===== src/rtl/mem_line_ctrl.sv =====
// Line-granular main-memory initiator: splits line reads/writes into single-word accesses held for MEM_LATENCY cycles.
// Optional macro MEM_CTRL_CRITICAL_WORD_FIRST_EN starts at the requested word and adds the crit_valid output.
module mem_line_ctrl #(
  parameter int ADDR_W      = 20,
  parameter int DATA_W      = 32,
  parameter int LINE_WORDS  = 4,
  parameter int MEM_LATENCY = 2
) (
  input  logic                         clk,
  input  logic                         reset,
  input  logic                         req_valid,
  output logic                         req_ready,
  input  logic                         req_wr,
  input  logic [ADDR_W-1:0]            req_addr,
  input  logic [LINE_WORDS*DATA_W-1:0] req_wdata,
  output logic                         resp_valid,
  output logic [LINE_WORDS*DATA_W-1:0] resp_data,
  output logic [ADDR_W-1:0]            mem_addr,
  output logic [DATA_W-1:0]            mem_data_to_write,
  output logic                         mem_wrt_en,
  input  logic [DATA_W-1:0]            mem_data_to_read
`ifdef MEM_CTRL_CRITICAL_WORD_FIRST_EN
  ,
  output logic                         crit_valid
`endif
);

  localparam int OFF_W  = $clog2(LINE_WORDS * 4);
  localparam int IDX_W  = $clog2(LINE_WORDS);
  localparam int LAT_W  = (MEM_LATENCY > 1) ? $clog2(MEM_LATENCY) : 1;
  localparam int LINE_W = LINE_WORDS * DATA_W;
  localparam int TAG_W  = ADDR_W - OFF_W;

  typedef enum logic [1:0] {IDLE, ACCESS, DONE} state_t;

  state_t              state_q;
  logic [TAG_W-1:0]    lineTag_q;
  logic                wr_q;
  logic [LINE_W-1:0]   wdata_q;
  logic [IDX_W-1:0]    idx_q;
  logic [IDX_W-1:0]    beat_q;
  logic [LAT_W-1:0]    lat_q;
  logic                reqReady_q;
  logic                respValid_q;
  logic [LINE_W-1:0]   respData_q;
  logic [ADDR_W-1:0]   memAddr_q;
  logic [DATA_W-1:0]   memWdata_q;
  logic                memWrtEn_q;
  logic                critValid_q;

  logic [TAG_W-1:0]    reqTag_d;
  logic [IDX_W-1:0]    startIdx_d;
  logic [IDX_W-1:0]    idx_d;
  logic                lastLat_d;
  logic                lastBeat_d;
  logic                unused_addr_bits;

  assign reqTag_d   = req_addr[ADDR_W-1:OFF_W];
`ifdef MEM_CTRL_CRITICAL_WORD_FIRST_EN
  assign startIdx_d = req_addr[OFF_W-1:2];
`else
  assign startIdx_d = '0;
`endif
  assign idx_d      = idx_q + 1'b1;
  assign lastLat_d  = (lat_q == LAT_W'(MEM_LATENCY - 1));
  assign lastBeat_d = (beat_q == IDX_W'(LINE_WORDS - 1));
  assign unused_addr_bits = ^req_addr[OFF_W-1:0];

  // Word addresses are built by concatenation: the line base is aligned, so base + 4*idx never carries.
  always_ff @(posedge clk) begin
    if (reset) begin
      state_q     <= IDLE;
      lineTag_q   <= '0;
      wr_q        <= 1'b0;
      wdata_q     <= '0;
      idx_q       <= '0;
      beat_q      <= '0;
      lat_q       <= '0;
      reqReady_q  <= 1'b1;
      respValid_q <= 1'b0;
      respData_q  <= '0;
      memAddr_q   <= '0;
      memWdata_q  <= '0;
      memWrtEn_q  <= 1'b0;
      critValid_q <= 1'b0;
    end else begin
      respValid_q <= 1'b0;
      critValid_q <= 1'b0;
      case (state_q)
        IDLE: begin
          if (req_valid) begin
            state_q    <= ACCESS;
            reqReady_q <= 1'b0;
            wr_q       <= req_wr;
            wdata_q    <= req_wdata;
            lineTag_q  <= reqTag_d;
            idx_q      <= startIdx_d;
            beat_q     <= '0;
            lat_q      <= '0;
            memAddr_q  <= {reqTag_d, startIdx_d, 2'b00};
            memWdata_q <= req_wdata[startIdx_d*DATA_W +: DATA_W];
            memWrtEn_q <= req_wr;
          end
        end
        ACCESS: begin
          if (lastLat_d) begin
            lat_q <= '0;
            if (!wr_q) begin
              respData_q[idx_q*DATA_W +: DATA_W] <= mem_data_to_read;
              critValid_q <= (beat_q == '0);
            end
            if (lastBeat_d) begin
              state_q     <= DONE;
              respValid_q <= 1'b1;
              memWrtEn_q  <= 1'b0;
              memAddr_q   <= '0;
            end else begin
              idx_q      <= idx_d;
              beat_q     <= beat_q + 1'b1;
              memAddr_q  <= {lineTag_q, idx_d, 2'b00};
              memWdata_q <= wdata_q[idx_d*DATA_W +: DATA_W];
            end
          end else begin
            lat_q <= lat_q + 1'b1;
          end
        end
        DONE: begin
          state_q    <= IDLE;
          reqReady_q <= 1'b1;
        end
        default: state_q <= IDLE;
      endcase
    end
  end

  assign req_ready         = reqReady_q;
  assign resp_valid        = respValid_q;
  assign resp_data         = respData_q;
  assign mem_addr          = memAddr_q;
  assign mem_data_to_write = memWdata_q;
  assign mem_wrt_en        = memWrtEn_q;
`ifdef MEM_CTRL_CRITICAL_WORD_FIRST_EN
  assign crit_valid        = critValid_q;
`else
  logic unused_crit;
  assign unused_crit = critValid_q;
`endif

endmodule


===== config.mk =====
export PLATFORM = ihp-sg13g2
export DESIGN_NAME = mem_line_ctrl
export DESIGN_NICKNAME = d
export VERILOG_FILES = /design/src/rtl/mem_line_ctrl.sv
export SDC_FILE = /design/constraint.sdc
export NUM_CORES = 1
export LEC_CHECK = 0
export ABC_CLOCK_PERIOD_IN_PS = 2300
export BUFFER_PORTS_ARGS = -buffer_cell sg13g2_buf_2
export CAP_MARGIN = 0
export CORE_MARGIN = 30
export CORE_UTILIZATION = 39
export CTS_CLUSTER_DIAMETER = 200
export CTS_CLUSTER_SIZE = 4
export DETAILED_ROUTE_END_ITERATION = 8
export PLACE_DENSITY = 0.7
export REMOVE_ABC_BUFFERS = 1
export SYNTH_ARGS = -nofsm -noshare
export SYNTH_HDL_FRONTEND = slang
export SYNTH_SLANG_ARGS = --single-unit

===== constraint.sdc =====
create_clock -name clk -period 2.3 [get_ports clk]
set_input_delay 0.23 -clock clk [delete_from_list [all_inputs] [get_ports clk]]
set_output_delay 0.23 -clock clk [all_outputs]
set_load 0.01 [all_outputs]

======== After elaboration in Yosys (flattened, before gate mapping) ========
Cells that the tools add are included.
storage, ports and cells
  flip-flop bits (word level) ............. 335
  bits of input ports ..................... 184
  output and inout port bits .............. 183
  logic and storage cells ................. 71
operators by class
  add/subtract/negate cells ............... 4
  equality and inequality tests ........... 7
  shift-type cells ........................ 3
  muxes and demuxes ....................... 29
  bitwise gates (word level) .............. 3
  reduce and logical (&&, ||, !) cells .... 12
operators by type and width
  kind                                                     number
  bitwise mux 128 bit                                      1
  variable shift 32 x 34 -> 128 bit, first input constant  1
  variable part select 128 x 8 -> 32 bit                   1
  variable part select 32 x 34 -> 128 bit                  1
  2-to-1 mux 32 bit                                        3
  one-hot mux 32 bit (2 select lines)                      1
  2-to-1 mux 20 bit                                        3
  one-hot mux 20 bit (2 select lines)                      1
  negation 7 -> 34 bit                                     1
  2-to-1 mux 2 bit                                         8
  one-hot mux 2 bit (2 select lines)                       3
  AND reduction 3 bit                                      3
  != test 2 bit, second input constant                     4
  AND reduction 4 bit                                      2
  2-to-1 mux 1 bit                                         6
  one-hot mux 1 bit (2 select lines)                       3
  AND reduction 2 bit                                      3
  adder 2 x 1 -> 2 bit, second input constant              2
  == test 2 bit, second input constant                     2
  nonzero test 2 bit                                       2
  NOT 1 bit                                                3
  OR reduction 3 bit                                       1
  == test 2 x 1 -> 1 bit, second input constant            1
  logical NOT 2 bit                                        1
  adder 1 bit, second input constant                       1

======== Longest topological paths before layout ========
Gate-level depths: netlist (run 1).
  depth after elaboration ................. 5
  gate-level depth with buffers ........... 8
  gate-level depth less buffers ........... 4

======== Least setup slack after synthesis (run 1) ========
No wires, ideal clock.
  path kind ............................... reg2reg
  start ................................... register state_q[1]
  end ..................................... register respData_q[10], in the netlist resp_data[10]
  setup time .............................. 128 ps
  arrival ................................. 1,006 ps
  required time ........................... 2,172 ps
  slack ................................... 1,166 ps
  cell stages (with the launch flop) ...... 8
  path buffers ............................ 3
  clock period less this slack ............ 1,134 ps
  path through ............................ dfrbpq_1 buf_8 nand2b_2 buf_8 nor4_2 buf_8 nand2_2 a21oi_2
on the way
  cells in the longest elaborated chain, start to end .. 2
ends and longest elaborated chain
  element                        RTL line  text
  start, declared                36        state_t state_q;
  start signal, assigned         72        state_q <= IDLE;
  start signal, assigned         92        state_q <= ACCESS;
  start signal, assigned         113       state_q <= DONE;
  == test 2 x 1 -> 1 bit         89        case (state_q)
  AND reduction 3 bit (no line)  -
  end signal, assigned by index  109       respData_q[idx_q*DATA_W +: DATA_W] <= mem_data_to_read;
  end, declared                  45        logic [LINE_W-1:0] respData_q;
No other way between the ends.
A chain may end at the register's enable or synchronous reset.

======== Worst setup path in the final report (run 1) ========
  start ................................... register state_q[0]
  end ..................................... register respData_q[50], in the netlist resp_data[50]
The elaborated chain is that of the path after synthesis.

==> impl_metrics.yaml, run 1 <==
layout:
  drive_gt1_share_pct: 28.2
  regArea_mm2: 0.0163
  diodes: 0
  multi_input_area_mm2: 0.0111
  nFillCells: 3743
  nNetsFinal: 2816
  synthToLayoutAreaGrowth_pct: 46.6
worst_setup_path:
  path_cells: "buf_1 -> nand2b_2 -> buf_1 -> or4_1 -> buf_2 -> buf_1 -> nand2_1 -> a21oi_2"
  path_buf_inv: 4
  max_stage_delay_ns: 0.38
  crit_start: "state_q[0]"
  crit_path_top_delay_cell: "or4_1"
  arrival_ns: 2.10
  cp-end-kind: "register"
  timing.rr.start: "state_q[0]"
  crit_type: "register to register"
  crit_family: "buffers and inverters"
  r2r_cells: 8
  cpMostUsedCell: "buf_1"
  cp-start-kind: "register"
  cp_max_fo: 8
  crit_required_ns: 2.58
  crit_cells: 8
power_and_ir_drop:
  p_total_w: 0.0189
  ir_drop_v: 0.0104
  power_density_mw_per_mm2: 442
  power.leakage_nw: 2340
sta:
  worst_hold_slack_ns: 0.0425
  slew_viol_final: 0
  setup_violations: 0
  relSlewSlack_pct: 80.7
  finalCritPeriodShare_pct: 79.1
  worst_pin_slew_ns: 0.484
  fin_worst_skew_ns: 0.00960
  fmax_ghz: 0.550
  period_minus_slack_ns: 1.82
  rsz0062_at_grt: "no"
  hold_viol: 0
  drv_fanout: 1
synth:
  synth_cell_types: 31
  synth_seq_cells: 333
  postSynthAreaPerCell_um2: 18.0
  synth.area.top_cells: "dfrbpq_1 56%, nand2_1 11%, a21oi_1 6.3%"
  synth.top_cell.area_share_pct: 56.0
  synth_cells: 1615
  yosysMostFrequentCell: "nand2_1"
  synth-main-ff-cell: "dfrbpq_1"
  synth_seq_area_share_pct: 56.0
  yosysTopAreaCell: "dfrbpq_1"
  synth_area_mm2: 0.0291
  ys_warn_count: 1
  synthTopCellsByCount: "434 x nand2_1, 333 x dfrbpq_1, 202 x a21oi_1"
die:
  start_util_pct: 39.2
  rows: 72
  nWellTaps: 0
  die_h_um: 333
  ios: 367
  core_mm2: 0.0742
  dieArea_mm2: 0.111
  die_w_um: 333
clocking:
  clk_latency_ns: 0.42
  cts_buffers: 101
  cts_tree: "built"
  clock_sinks: 333
  htreeDepth: 4
  cts_setup_buffers: 0
  root_buffer: "buf_8"
  cts_resized: 0
  path_clk_slew_ns: 0.02
  cts_buffer_depth: 3
routing:
  wl_um: 82200
  drc: 0
  wl_metal3_um: 37300
  drt_pass1_iterations: 5
  wl_per_cell_um: 31.1
  drt_iter0_drc: 828
  metal2Wirelength_um: 42700
  vias_per_cell: 5.59
  routed-wl-metal4_um: 2110
  num_vias: 14800
  top_layer: "Metal5"
  ant_nets: 0
hold_path:
  hold_path.startpoint: "req_wdata[80]"
  whs_path_depth: 3
  hold_class: "input port to register"
placement:
  dp_hpwl_um: 61100
  numPortBuffers: 360
  globalplace.congestion: 0.611
grt:
  gr-usage-all-layers_pct: 9.43
  grt_pass1_wl_um: 120000
  grt-ovfl-total: 0
  antenna_found_initial: 0
  grt_start_max_net_pins: 17
  grt_pass1_vias: 15300
job:
  maxCapViolCount: 0
run_status:
  violations: "fanout limit"
  status: "finished, violations left"
placed cells by master, fill, tap and decap left out, types with 8 or more instances in the layout:
cell type | netlist | final
a21oi_1 | 202 | 202
a21oi_2 | 120 | 120
a221oi_1 | 71 | 71
a22oi_1 | 10 | 10
buf_1 | 69 | 178
buf_16 | 0 | 112
buf_2 | 48 | 376
dfrbpq_1 | 333 | 333
dlygate4sd3_1 | 0 | 163
inv_1 | 46 | 47
mux2_1 | 64 | 64
nand2_1 | 434 | 434
nand2_2 | 120 | 120
nand2b_1 | 10 | 10
nand3b_1 | 8 | 8
nor2_1 | 11 | 11
o21ai_1 | 16 | 16
tiehi | 1 | 333
cell families (layout without fill, tap and decap cells):
logic type	count (synthesis)	in the layout	share of synthesized area, %
AND/OR/NAND/NOR	607	607	17.3
AO/OA/AOI/OAI	420	420	16.7
other	2	335	0.0499
buffers and inverters	188	884	5.80
flip-flops	333	333	56.0
XOR/XNOR	1	1	0.0499
multiplexers	64	64	3.99
layer usage:
metal,GRT usage (%),vias up
Metal1,-,7442
Metal3,15.5,388
Metal5,0,-
Metal4,0.163,2
Metal2,22.8,6936
registers in the layout, summed over array words and instances, names as in the netlist:
| signal | cells |
|---|---|
| state_q | 2 |
| mem_wrt_en | 1 |
| resp_valid | 1 |
| mem_data_to_write | 32 |
| resp_data | 128 |
| wdata_q | 128 |
| wr_q | 1 |
| beat_q | 2 |
| req_ready | 1 |
| lastLat_d | 1 |
| mem_addr | 18 |
| lineTag_q | 16 |
| idx_q | 2 |
path summary, 6_finish.rpt:
kind,slack (ns),end
setup / recovery,0.48,resp_data[50]
hold / removal,0.04,wdata_q[80]
setup reg to reg,0.48,resp_data[50]
hold reg to reg,0.29,wdata_q[7]
stage by stage:
stage	instance area [um^2]	util, %	TNS, ns	cells	setup WS (ns)
6_report	42700	57.5	0	2644	0.481
5_1_grt	42700	57.5	0	2644	0.325
4_1_cts	42600	57.4	0	2637	0.486
3_5_place_dp	34900	47.0	0	2366	0.509
3_3_place_gp	34900	47.0	0	2366	0.539
2_1_floorplan	30100	-	-303.15	1807	-1.55
worst min-delay path, cell delays in order:
cell     delay [ns]
buf_2          0.06
nand2_1        0.05
a21oi_1        0.07
cell type report:
| type | count | share of cell area, % |
|---|---|---|
| flip-flops and latches | 333 | 38.2 |
| multi-input cells | 1092 | 26.0 |
| repair buffers | 722 | 17.5 |
| clock buffers | 113 | 12.0 |
| tie cells | 335 | 5.70 |
| inverters | 47 | 0.604 |
| clock inverters | 2 | 0.0298 |
what timing repair did:
| item | CTS | global route |
|---|---|---|
| setup endpoints to repair | 0 | 0 |
| hold endpoints to repair | 179 | 9 |
| hold buffers | 156 | 7 |
power breakdown:
part / switching (W) / internal, W / total (W)
combinational: 0.000582 / 0.000468 / 0.00105
clock: 0.00254 / 0.00707 / 0.00961
sequential: 0.0000834 / 0.00812 / 0.00821
total: 0.00320 / 0.0157 / 0.0189
No activity file was read; power rests on OpenSTA's default activity.
==> inputs of run 2 (changes only) <==
ABC_CLOCK_PERIOD_IN_PS = 1500   (was 2300)
PLACE_DENSITY = 0.72   (was 0.7)
clock period = 1.5 ns   (was 2.3 ns; I/O delays follow)
==> run 2 against run 1 <==
Global-route usage rose by 0.38 points. Hold slack improved by 0.023 ns. Register-to-register slack got worse by 0.39 ns. Combinational power up 62%. Die area unchanged. The run still ends with fanout limit unresolved. Clock power rose by 53%.
==> impl_metrics.yaml, run 2 (synthesis results as in run 1) <==
run_status:
  status: "finished, violations left"
  violations: "fanout limit"
worst_setup_path:
  r2r_end: "mem_data_to_write[29]"
  crit_type: "register to register"
  crit_required_ns: 1.73
  cp-end-kind: "register"
  arrival_ns: 1.64
  r2r_slack_ns: 0.09
  cp-start-kind: "register"
  cp_max_fo: 8
  max_stage_delay_ns: 0.27
  timing.rr.start: "lastLat_d"
  r2r_cells: 5
  path_cells: "and2_1 -> a21oi_1 -> or2_1 -> buf_1 -> a221oi_1"
  crit_path_top_delay_cell: "dfrbpq_1"
routing:
  wl_per_cell_um: 31.6
  drc: 0
  wl_um: 85000
  drt_iter0_drc: 888
  ant_nets: 0
  num_vias: 15100
  vias_per_cell: 5.63
  drt_pass1_iterations: 5
die:
  rows: 72
  ios: 367
  dieArea_mm2: 0.111
  die_w_um: 333
  nWellTaps: 0
  core_mm2: 0.0742
  die_h_um: 333
  start_util_pct: 39.2
grt:
  grt_use_metal3_pct: 15.7
  antenna_found_initial: 1
  grt_pass1_wl_um: 125000
  gr-usage-all-layers_pct: 9.81
  grt_pass1_vias: 16000
  grt_use_metal2_pct: 24.1
  grt-busiest-layer: "Metal2"
  grt-ovfl-total: 0
  grt_start_max_net_pins: 17
  grt_use_metal4_pct: 0.269
sta:
  setup_violations: 0
  drv_fanout: 1
  period_minus_slack_ns: 1.41
  tns_ns: 0
  relSlewSlack_pct: 85.8
  hold_viol: 0
  slew_viol_final: 0
  fmax_ghz: 0.708
  finalCritPeriodShare_pct: 94.1
  worst_pin_slew_ns: 0.356
  rsz0062_at_grt: "no"
  fin_worst_skew_ns: 0.00827
placement:
  numPortBuffers: 360
  globalplace.congestion: 0.605
  dp_hpwl_um: 62200
  placed_cells: 2398
layout:
  most-common-layout-cells: "434 x nand2_1, 409 x buf_2, 333 x dfrbpq_1, 333 x tiehi, 202 x a21oi_1"
  final_common_cell: "nand2_1"
  post-route-util_pct: 58.6
  multi_input_area_mm2: 0.0111
  diodes: 0
  regArea_mm2: 0.0163
  final_cells: 2691
  drive_gt1_share_pct: 29.8
  nNetsFinal: 2863
  synthToLayoutAreaGrowth_pct: 49.3
  nFillCells: 3587
hold_path:
  hold_path.startpoint: "req_valid"
  hold-path-endpoint: "state_q[0]"
  whs_path_depth: 3
  hold_class: "input port to register"
clocking:
  clock_sinks: 333
  cts_setup_buffers: 0
  path_clk_slew_ns: 0.02
  cts_buffer_depth: 3
  cts_tree: "built"
  htreeDepth: 4
  cts_buffers: 101
  root_buffer: "buf_8"
  clk_latency_ns: 0.41
power_and_ir_drop:
  power.leakage_nw: 2330
  power_density_mw_per_mm2: 667
  ir_drop_v: 0.0532
job:
  maxCapViolCount: 0
==> run 2: report_power, final <==
group | internal (W) | switching [W]
logic | 0.000776 | 0.000922
clock network | 0.0108 | 0.00387
registers | 0.0125 | 0.000133
==> run 2: routing by layer <==
layer | share of wire, % | wire length, um
Metal2 | 51 | 43400
Metal3 | 45 | 38000
Metal4 | 4.2 | 3550
Metal5 | 0.065 | 55
==> run 2: layout make-up <==
class                   count  share of cell area (%)
clock buffers             113                    11.7
repair buffers            769                    19.0
multi-input cells        1092                    25.5
inverters                  47                   0.593
flip-flops and latches    333                    37.5
tie cells                 335                    5.59
clock inverters             2                  0.0292
==> run 2: critical path, delay by kind of cell (launching register included) <==
kind / cells / cell delay, ns
AO/OA/AOI/OAI: 2 / 0.38
AND/OR/NAND/NOR: 2 / 0.37
flip-flops: 1 / 0.27
buffers and inverters: 1 / 0.20
==> run 2: how the worst max path moves through the flow <==
stage | slack, ns | cells past startpoint | startpoint | endpoint
2_1_floorplan | -2.35 | 3 | state_q[1] | mem_wrt_en
3_3_place_gp | 0.15 | 8 | state_q[1] | resp_data[110]
3_5_place_dp | 0.12 | 8 | state_q[1] | resp_data[111]
4_1_cts | 0.10 | 6 | beat_q[0] | mem_data_to_write[18]
5_1_grt | 0.002 | 8 | state_q[0] | resp_data[127]
6_report | 0.09 | 5 | lastLat_d | mem_data_to_write[29]
==> run 2: repair_timing <==
item | CTS | global route
resized for setup | 0 | 3
hold endpoints to repair | 286 | 0
setup endpoints to repair | 0 | 5
hold buffers | 178 | 0
==> run 2: metrics by stage <==
| stage | total power, W | instance area (um^2) | hold slack (ns) | setup slack, ns |
|---|---|---|---|---|
| 6_report | 0.0290 | 43500 | 0.0657 | 0.0885 |
| 2_1_floorplan | 0.0133 | 30100 | 0.200 | -2.35 |
| 5_1_grt | 0.0296 | 43500 | 0.0256 | 0.00217 |
| 4_1_cts | 0.0290 | 43400 | 0.00957 | 0.104 |
| 3_5_place_dp | 0.0140 | 35400 | 0.290 | 0.118 |
| 3_3_place_gp | 0.0140 | 35400 | 0.282 | 0.146 |
